### src/rtl/dadda_pkg.sv
// Shared definitions for the 4x4 Dadda multiplier and its downstream stages.
//   MUL_OP_W / MUL_PROD_W : multiplier operand width and product width (2x operand)
//   acc_state_e          : product accumulator FSM states
//   sat_add32            : generic saturating unsigned add for fixed-width users (<= 32 bits)
package dadda_pkg;

  localparam int unsigned MUL_OP_W   = 4;
  localparam int unsigned MUL_PROD_W = 2 * MUL_OP_W;

  typedef enum logic {
    StAccum = 1'b0,
    StFull  = 1'b1
  } acc_state_e;

  // Returns {overflow, sum} where sum is clamped to 2^width-1. Operands must already fit
  // in 'width' bits; width in 1..32.
  function automatic logic [32:0] sat_add32(input logic [31:0] a, input logic [31:0] b,
                                            input int unsigned width);
    logic [32:0] sum;
    logic [32:0] max;
    sum = {1'b0, a} + {1'b0, b};
    max = (33'd1 << width) - 33'd1;
    if (sum > max) begin
      sat_add32 = {1'b1, max[31:0]};
    end else begin
      sat_add32 = {1'b0, sum[31:0]};
    end
  endfunction

endpackage

### src/rtl/dadda_product_accumulator_sat_adder.sv
// Unsigned saturating adder: o_sum = min(i_a + zero_ext(i_b), 2^ACC_W-1).
//   i_a   [ACC_W]  running accumulator
//   i_b   [PROD_W] product to add (zero-extended)
//   o_sum [ACC_W]  clamped sum
//   o_ovf          high when the true sum did not fit and was clamped
module dadda_product_accumulator_sat_adder #(
  parameter int unsigned ACC_W  = 16,
  parameter int unsigned PROD_W = 8
) (
  input  logic [ACC_W-1:0]  i_a,
  input  logic [PROD_W-1:0] i_b,
  output logic [ACC_W-1:0]  o_sum,
  output logic              o_ovf
);

  localparam int unsigned SUM_W = ACC_W + 1;

  logic [SUM_W-1:0] w_full;

  // PROD_W <= ACC_W, so a carry out of bit ACC_W-1 is exactly the overflow condition.
  assign w_full = {1'b0, i_a} + SUM_W'(i_b);
  assign o_ovf  = w_full[ACC_W];
  assign o_sum  = w_full[ACC_W] ? {ACC_W{1'b1}} : w_full[ACC_W-1:0];

endmodule

### src/rtl/dadda_product_accumulator.sv
// Streaming accumulator behind the 4x4 Dadda multiplier. Sums up to COUNT unsigned products
// (fewer when a beat carries i_in_last) into one saturated ACC_W-bit result per frame.
//   i_clk, i_rst          clock, asynchronous active-high reset
//   i_clr                 synchronous abort of the partial frame (pending result untouched)
//   i_in_valid/o_in_ready product beat handshake; i_in_data product, i_in_last early frame end
//   o_out_valid/i_out_ready result handshake
//   o_out_data            saturated frame sum
//   o_out_beats           products in the frame (1..COUNT)
//   o_out_ovf             frame sum saturated
module dadda_product_accumulator
  import dadda_pkg::*;
#(
  parameter int unsigned PROD_W = MUL_PROD_W,
  parameter int unsigned ACC_W  = 16,
  parameter int unsigned COUNT  = 4,
  localparam int unsigned CNT_W = $clog2(COUNT + 1)
) (
  input  logic              i_clk,
  input  logic              i_rst,
  input  logic              i_clr,
  input  logic              i_in_valid,
  output logic              o_in_ready,
  input  logic [PROD_W-1:0] i_in_data,
  input  logic              i_in_last,
  output logic              o_out_valid,
  input  logic              i_out_ready,
  output logic [ACC_W-1:0]  o_out_data,
  output logic [CNT_W-1:0]  o_out_beats,
  output logic              o_out_ovf
);

  if (ACC_W < PROD_W) begin : g_bad_acc_w
    $error("ACC_W must be >= PROD_W");
  end
  if (COUNT < 1) begin : g_bad_count
    $error("COUNT must be >= 1");
  end

  acc_state_e       r_state, w_state_nxt;
  logic [ACC_W-1:0] r_acc, w_acc_nxt;
  logic [CNT_W-1:0] r_cnt, w_cnt_nxt;
  logic             r_ovf_acc, w_ovf_acc_nxt;
  logic [ACC_W-1:0] r_out_data, w_out_data_nxt;
  logic [CNT_W-1:0] r_out_beats, w_out_beats_nxt;
  logic             r_out_ovf, w_out_ovf_nxt;

  logic             w_in_ready;
  logic             w_beat;
  logic             w_final;
  logic             w_retire;
  logic [ACC_W-1:0] w_sum;
  logic             w_clip;
  logic             w_ovf_frame;
  logic [CNT_W-1:0] w_cnt_inc;

  dadda_product_accumulator_sat_adder #(
    .ACC_W (ACC_W),
    .PROD_W(PROD_W)
  ) u_sat_adder (
    .i_a  (r_acc),
    .i_b  (i_in_data),
    .o_sum(w_sum),
    .o_ovf(w_clip)
  );

  // Only a pending, unconsumed result stalls the input; a result retiring this cycle frees it.
  assign w_in_ready  = !((r_state == StFull) && !i_out_ready);
  assign w_beat      = i_in_valid && w_in_ready;
  assign w_final     = (r_cnt == CNT_W'(COUNT - 1)) || i_in_last;
  assign w_retire    = (r_state == StFull) && i_out_ready;
  assign w_ovf_frame = r_ovf_acc || w_clip;
  assign w_cnt_inc   = r_cnt + CNT_W'(1);

  always_comb begin
    w_state_nxt     = r_state;
    w_acc_nxt       = r_acc;
    w_cnt_nxt       = r_cnt;
    w_ovf_acc_nxt   = r_ovf_acc;
    w_out_data_nxt  = r_out_data;
    w_out_beats_nxt = r_out_beats;
    w_out_ovf_nxt   = r_out_ovf;

    if (w_retire) begin
      w_state_nxt = StAccum;
    end

    if (i_clr) begin
      // Abort wins over any beat (and its in_last) arriving this cycle.
      w_acc_nxt     = '0;
      w_cnt_nxt     = '0;
      w_ovf_acc_nxt = 1'b0;
    end else if (w_beat) begin
      if (w_final) begin
        w_out_data_nxt  = w_sum;
        w_out_beats_nxt = w_cnt_inc;
        w_out_ovf_nxt   = w_ovf_frame;
        w_acc_nxt       = '0;
        w_cnt_nxt       = '0;
        w_ovf_acc_nxt   = 1'b0;
        w_state_nxt     = StFull;
      end else begin
        w_acc_nxt     = w_sum;
        w_cnt_nxt     = w_cnt_inc;
        w_ovf_acc_nxt = w_ovf_frame;
      end
    end
  end

  always_ff @(posedge i_clk or posedge i_rst) begin
    if (i_rst) begin
      r_state     <= StAccum;
      r_acc       <= '0;
      r_cnt       <= '0;
      r_ovf_acc   <= 1'b0;
      r_out_data  <= '0;
      r_out_beats <= '0;
      r_out_ovf   <= 1'b0;
    end else begin
      r_state     <= w_state_nxt;
      r_acc       <= w_acc_nxt;
      r_cnt       <= w_cnt_nxt;
      r_ovf_acc   <= w_ovf_acc_nxt;
      r_out_data  <= w_out_data_nxt;
      r_out_beats <= w_out_beats_nxt;
      r_out_ovf   <= w_out_ovf_nxt;
    end
  end

  assign o_in_ready  = w_in_ready;
  assign o_out_valid = (r_state == StFull);
  assign o_out_data  = r_out_data;
  assign o_out_beats = r_out_beats;
  assign o_out_ovf   = r_out_ovf;

endmodule

### config.mk
export PLATFORM = ihp-sg13g2
export DESIGN_NAME = dadda_product_accumulator
export DESIGN_NICKNAME = d
export VERILOG_FILES = /design/src/rtl/dadda_pkg.sv /design/src/rtl/dadda_product_accumulator_sat_adder.sv /design/src/rtl/dadda_product_accumulator.sv
export SDC_FILE = /design/constraint.sdc
export NUM_CORES = 1
export LEC_CHECK = 0
export BUFFER_PORTS_ARGS = -buffer_cell sg13g2_buf_2
export CAP_MARGIN = 30
export CORE_AREA = 17 17 128 104
export DETAILED_ROUTE_END_ITERATION = 16
export DIE_AREA = 0 0 145 121
export PLACE_DENSITY = 0.78
export SKIP_CTS_REPAIR_TIMING = 1
export SLEW_MARGIN = 20
export SYNTH_ARGS = -nofsm -noshare
export SYNTH_HDL_FRONTEND = slang
export SYNTH_SLANG_ARGS = --single-unit
### constraint.sdc
create_clock -name i_clk -period 1.34 [get_ports i_clk]
set_input_delay 0 -clock i_clk [delete_from_list [all_inputs] [get_ports i_clk]]
set_output_delay 0 -clock i_clk [all_outputs]
set_load 0.02 [all_outputs]
==> impl_metrics.toml, run 1 <==
[global_routing]
antenna_found_initial = 0
busiest_layer = "Metal2"
grt_use_metal2 = 0.1832
grt_max_degree = 9
use_metal3 = 0.1186
grt.metal4_usage = 0.001665
grt_first_pass_wirelength_mm = 14.72
grt_use_total = 0.07338
grt_pass1_vias = 2460
gr-total-overflow = 0

[clock_tree]
cts_tree = "built"
cts-buffers-inserted = 9
h-tree-depth = 3
insertion_delay_ps = 230
clkSlewWorstSetupHoldPaths_ps = 40
cts.sinks = 41
cts-root-buf = "buf_4"
cts_max_path_buffers = 2

[floorplan]
pin_count = 36
fp-row-count = 22
die_h_um = 121
initial_core_util = 0.4937
core_um2 = 9181
dieArea_um2 = 17550
die_w_um = 145
num_tap_cells = 0

[logic_synthesis]
synth.area.mux_share = 0.03603
seq_area_frac_synth = 0.4432
ys_ff_latch = 41
synth_compound_area_frac = 0.2137
synth-simple-area-share = 0.1946
syn-instance-count = 296
synth_comb_area_leader = "compound AO/OA/AOI/OAI gates"
yosys_warnings = 1
synth.distinct_cells = 32
syn_avg_cell_area_um2 = 15.31
syn-cell-area_um2 = 4532
synth-xor-area-share = 0.05445
synth_nets = 310

[sta]
worst_slack_ps = -167.4
tightest_slew_ps = 332.2
setup_viol = 30
relSlewSlack = 0.8675
holdWs_ps = 43.80
post-route-period-util = 1.125
finClkSkew_ps = 3.291
max_freq_ghz = 0.6634
drv_slew = 0
rsz0062_at_grt = "true"
period_minus_slack_ps = 1507
fanout_violations = 0
final_hold_viol_count = 0

[status]
status = "finished, violations left"
violations = "negative setup slack"

[worst_setup_path]
path_cells = "a22oi_1, buf_1, o21ai_1, nand3_1, nand4_1, buf_8, buf_1, nand3_1, mux2_1, mux2_1"
arrival_ps = 1620
cp.required_ps = 1450
cp_max_fo = 8
crit_path_end_kind = "register"
cpPeakStageDelay_ps = 200
crit_slowest_cell = "dfrbpq_2"
start_kind = "register"
path_class = "reg -> reg"

[drt]
drtPass1Iterations = 4
routed_wl_mm = 9.180
wl_per_cell_um = 22.44
ant_nets = 0
via_count = 2454
drcViolationCount = 0
drt_iter0_drc = 149
avgViaCountPerCell = 6.000

[placed_design]
preCtsSetupSlack_ps = -71.42
portBuffers = 35
dp_hpwl_mm = 7.124
place.gp.congestion = 0.4981
dp_cells = 378

[final_layout]
drive_gt1_frac = 0.2029
post-route-util = 0.6113
antenna_cells = 0
syn_to_final_growth_pct = 23.82
fillCellCount = 504
stdcell_count = 409
num-nets-final = 418

[job]
cap_violations = 0

[power]
leakagePower_nw = 249.6
powerDensity_nw_per_um2 = 505.3
p_total_w = 0.002836
peakVddDrop_mv = 4.741

[min_path]
hp-class = "in -> reg"
==> state kept, by name, summed over array words and instances (netlist names) <==
register,count
o_out_beats,3
o_out_data,16
o_out_ovf,1
o_out_valid,1
r_acc,16
r_cnt,3
r_ovf_acc,1
==> final cells by class <==
type / instances / area (um^2) / share of cell area
inverter: 25 / 136.1 / 0.02425
multi-input combinational: 217 / 2301 / 0.4100
timing repair buffer: 110 / 994.3 / 0.1772
sequential: 41 / 2012 / 0.3586
clock inverter: 7 / 38.10 / 0.006790
clock buffer: 9 / 130.6 / 0.02328
==> layer usage <==
metal | vias up | routed length [um] | share of wire
Metal5 | - | 0 | 0
Metal3 | 60 | 4252 | 0.46
Metal2 | 1104 | 4712 | 0.51
Metal4 | 0 | 215 | 0.023
Metal1 | 1290 | - | -
==> kinds of logic after synthesis <==
kind of cell    count (synthesis)
xor+xnor                       17
flops                          41
simple gates                   99
compound gates                 92
buf+inv                        38
mux                             9
==> critical path, delay by kind of cell (launching register included) <==
family | cells | cell delay, ps
AOI/OAI and AO/OA | 2 | 240
and+or+nand+nor | 3 | 330
muxes | 2 | 290
buffers and inverters | 3 | 330
DFF | 1 | 200
==> cell usage in the layout (no fill, tap or decap), drive strengths merged <==
cell type	n
a21o	12
a21oi	24
a221oi	6
a22oi	14
and2	6
and4	1
buf	118
dfrbpq	41
dlygate4sd3	1
inv	32
mux2	9
nand2	24
nand2b	10
nand3	12
nand3b	4
nand4	6
nor2	19
nor2b	1
nor3	4
nor4	1
o21ai	36
or2	7
or3	3
or4	1
xnor2	14
xor2	3
==> Yosys cell counts (all sizes together) <==
cell / instances / area [um^2]
o21ai: 36 / 326.6
inv: 25 / 136.1
nand4: 6 / 65.32
mux2: 9 / 163.3
and2: 6 / 54.43
or2: 7 / 65.32
or4: 1 / 14.52
dfrbpq: 41 / 2009
nor4: 1 / 10.89
nand2b: 10 / 90.72
or3: 3 / 38.10
nand3: 12 / 108.9
nor3: 4 / 43.55
nor2b: 1 / 9.072
xnor2: 14 / 203.2
xor2: 3 / 43.55
a21o: 12 / 152.4
nand3b: 4 / 50.80
and4: 1 / 14.52
a21oi: 24 / 250.4
nor2: 19 / 141.5
a221oi: 6 / 87.09
nand2: 24 / 174.2
buf: 13 / 127.0
a22oi: 14 / 151.9
==> metrics by stage <==
step / cell area [um^2] / setup TNS, ps
6_report: 5612 / -2305
5_1_grt: 5612 / -5041
4_1_cts: 5403 / -865.4
3_5_place_dp: 5235 / -580.1
3_3_place_gp: 5235 / -32.74
2_1_floorplan: 4532 / 0
==> final timing paths <==
kind	slack [ps]	startpoint	depth (start not counted)	endpoint
min in group asynchronous	80	i_rst	2	o_out_ovf
max reg2reg	-170	r_acc[1]	10	o_out_data[12]
max in group asynchronous	830	i_rst	4	o_out_beats[2]
min	40	i_in_valid	4	r_cnt[1]
min reg2reg	280	o_out_beats[1]	2	o_out_beats[1]
max	-170	r_acc[1]	10	o_out_data[12]
==> where the power goes <==
group          total, W  internal, W  switching [W]
clock network  0.000545     0.000262       0.000283
logic          0.000473     0.000200       0.000272
registers       0.00182      0.00178      0.0000365
Note: power is estimated with default switching activity, not from simulation.
==> run 2: changes to the inputs <==
- CORE_AREA: 17 17 128 104 -> 17 17 125 101
- DIE_AREA: 0 0 145 121 -> 0 0 142 118
- SYNTH_HIERARCHICAL: not set -> 1
==> run 2 against run 1 <==
Compared with the run above: the run still ends with negative setup slack unresolved; combinational power fell by 16%; synthesized area fell by 6.4%; first-iteration DRC count fell by 10%; clock power rose by 3%; global-route usage fell by 0.51 points; routed wire length fell by 11%; non-clock buffer count fell by 15; flip-flop and latch count did not move; critical path type unchanged; critical endpoint is now r_acc[10]; highest routed layer unchanged.
==> impl_metrics.toml, run 2 <==
[min_path]
worstHoldStart = "i_out_ready"
hp-class = "in -> reg"
whs_endpoint = "o_out_valid"
hold_depth = 3

[status]
status = "finished, violations left"
violations = "negative setup slack"

[final_layout]
fin_area_um2 = 5171
fillCellCount = 468
drive_gt1_frac = 0.2065
final_common_cell = "buf_1"
num-nets-final = 377
antenna_cells = 0
stdcell_count = 368
syn_to_final_growth_pct = 21.85
layout_common_cells = "buf_1 (54), buf_2 (39), dfrbpq_1 (39)"

[logic_synthesis]
synth_nets = 278
synth_compound_area_frac = 0.1278
seq_area_frac_synth = 0.4733
synth.area.mux_share = 0.08551
syn-instance-count = 264
yosysTopAreaCell = "dfrbpq_1"
synth_common_cells = "dfrbpq_1 (41), nand2_1 (38), inv_1 (30), o21ai_1 (30), mux2_1 (20)"
ys.flop_type = "dfrbpq_1"
synth.distinct_cells = 32
syn-cell-area_um2 = 4244
ys_top_cells_by_area = "dfrbpq_1 (47%), mux2_1 (8.6%), nand2_1 (6.5%)"
yosys_warnings = 4
synth-simple-area-share = 0.2009
syn_avg_cell_area_um2 = 16.08
synth_comb_area_leader = "simple AND/OR/NAND/NOR gates"
synth-xor-area-share = 0.04788
synth_top_area_frac = 0.4733
ys_ff_latch = 41
yosysMostFrequentCell = "dfrbpq_1"

[drt]
drt_iter0_drc = 134
wl_per_cell_um = 22.15
avgViaCountPerCell = 5.726
drcViolationCount = 0
drtPass1Iterations = 4
routed_wl_mm = 8.153
wl_metal3_mm = 3.820
dr_wl_metal4_um = 235
via_count = 2107
ant_nets = 0
metal2_length_mm = 4.097

[worst_setup_path]
r2r_cells = 11
crit_path_end_kind = "register"
r2r_slack_ps = -310
arrival_ps = 1750
r2r_end = "r_acc[10]"
start_kind = "register"
rr_startpoint = "r_acc[0]"
cp_max_fo = 5
cp.required_ps = 1450
path_class = "reg -> reg"

[clock_tree]
h-tree-depth = 3
cts.sinks = 41
clkSlewWorstSetupHoldPaths_ps = 50
cts_max_path_buffers = 2
cts-buffers-inserted = 9
cts-root-buf = "buf_4"
insertion_delay_ps = 230
cts_tree = "built"

[placed_design]
dp_hpwl_mm = 6.143
dp_cells = 343
place_area_um2 = 4886
place.gp.congestion = 0.4833
portBuffers = 35

[sta]
post-route-period-util = 1.228
fanout_violations = 0
final_hold_viol_count = 0
worst_slack_ps = -305.5
rsz0062_at_grt = "true"
setup_viol = 34
tightest_slew_ps = 239.3
relSlewSlack = 0.9046
finClkSkew_ps = 6.016
max_freq_ghz = 0.6077
drv_slew = 0
period_minus_slack_ps = 1646

[job]
cap_violations = 0

[power]
p_seq_frac = 0.654
power_frac_comb = 0.144
peakVddDrop_mv = 5.157
powerDensity_nw_per_um2 = 537.6
p_sw_w = 0.0005528
p_int_w = 0.002227
p_total_w = 0.002780
p_sw_frac = 0.1989
leakagePower_nw = 234.3
p_clk_frac = 0.202

[floorplan]
initial_core_util = 0.4972
num_tap_cells = 0
pin_count = 36
die_h_um = 118
dieArea_um2 = 16760
core_um2 = 8535
fp-row-count = 21
die_w_um = 142

[global_routing]
grt_max_degree = 9
grt_use_total = 0.06826
gr-total-overflow = 0
antenna_found_initial = 0
grt_pass1_vias = 2148
grt_first_pass_wirelength_mm = 12.95
-- run 2: cell types whose count changed in the layout (fill, tap and decap cells not counted), moves of 8 or more --
cell and change:
a22oi_1 -11, a21o_1 -8, a21oi_2 -9, mux2_1 +11
buf_2 -10, nand2b_1 -8, nand2_2 +13
-- run 2: area by class of cell --
class	instances	area, um^2	share of cell area
Sequential cell	41	2012	0.3891
Timing Repair Buffer	95	785.6	0.1519
Clock buffer	9	130.6	0.02526
Clock inverter	7	38.10	0.007368
Inverter	30	176.0	0.03404
Multi-Input combinational cell	186	2029	0.3923
-- run 2: logic make-up (layout without fill, tap and decap cells) --
logic type | after synthesis | count (layout)
DFF | 41 | 41
AOI/OAI and AO/OA | 54 | 54
and+or+nand+nor | 98 | 98
xor gates and xnor gates | 14 | 14
buffers and inverters | 37 | 141
muxes | 20 | 20
-- run 2: layer usage --
| metal | GRT usage | share of wire | up-vias |
|---|---|---|---|
| Metal5 | 0 | 0 | - |
| Metal4 | 0.001095 | 0.029 | 0 |
| Metal3 | 0.1236 | 0.47 | 37 |
| Metal2 | 0.1506 | 0.50 | 945 |
| Metal1 | - | - | 1125 |
-- run 2: critical path, stage by stage, from the launching register on --
cell and delay, ps:
dfrbpq_2 200, a21o_1 130, a221oi_1 170, buf_1 120, o21ai_1 60, a221oi_1 180
buf_2 130, nor3_2 60, or2_2 160, a221oi_1 180, nand2_1 90, o21ai_1 40
-- run 2: per-stage QoR --
step	util	setup TNS, ps	hold slack (ps)	setup slack, ps
detailed placement	0.5725	-7449	170.1	-305.4
floorplan	-	-4694	52.72	-205.0
finish	0.6059	-8642	19.54	-305.5
global route	0.6059	-12680	8.594	-408.8
global placement	0.5725	-5166	159.8	-192.8
CTS	0.5923	-8066	-82.25	-330.2
-- run 2: power groups by stage --
stage | Clock, W | Sequential [W] | Combinational [W]
finish | 0.000562 | 0.00182 | 0.000399
global route | 0.000632 | 0.00183 | 0.000437
CTS | 0.000576 | 0.00182 | 0.000387
detailed placement | 0 | 0.00184 | 0.000385
global placement | 0 | 0.00184 | 0.000378
floorplan | 0 | 0.00189 | 0.000188
-- run 2: worst max path at each step --
stage,depth (start not counted),slack [ps],startpoint,endpoint
4_1_cts,10,-330,r_acc[0],o_out_data[9]
3_5_place_dp,10,-310,r_acc[0],o_out_data[9]
5_1_grt,11,-410,r_acc[0],r_acc[9]
6_report,11,-310,r_acc[0],r_acc[10]
3_3_place_gp,10,-190,r_acc[0],r_acc[10]
2_1_floorplan,8,-200,r_acc[0],o_out_data[10]
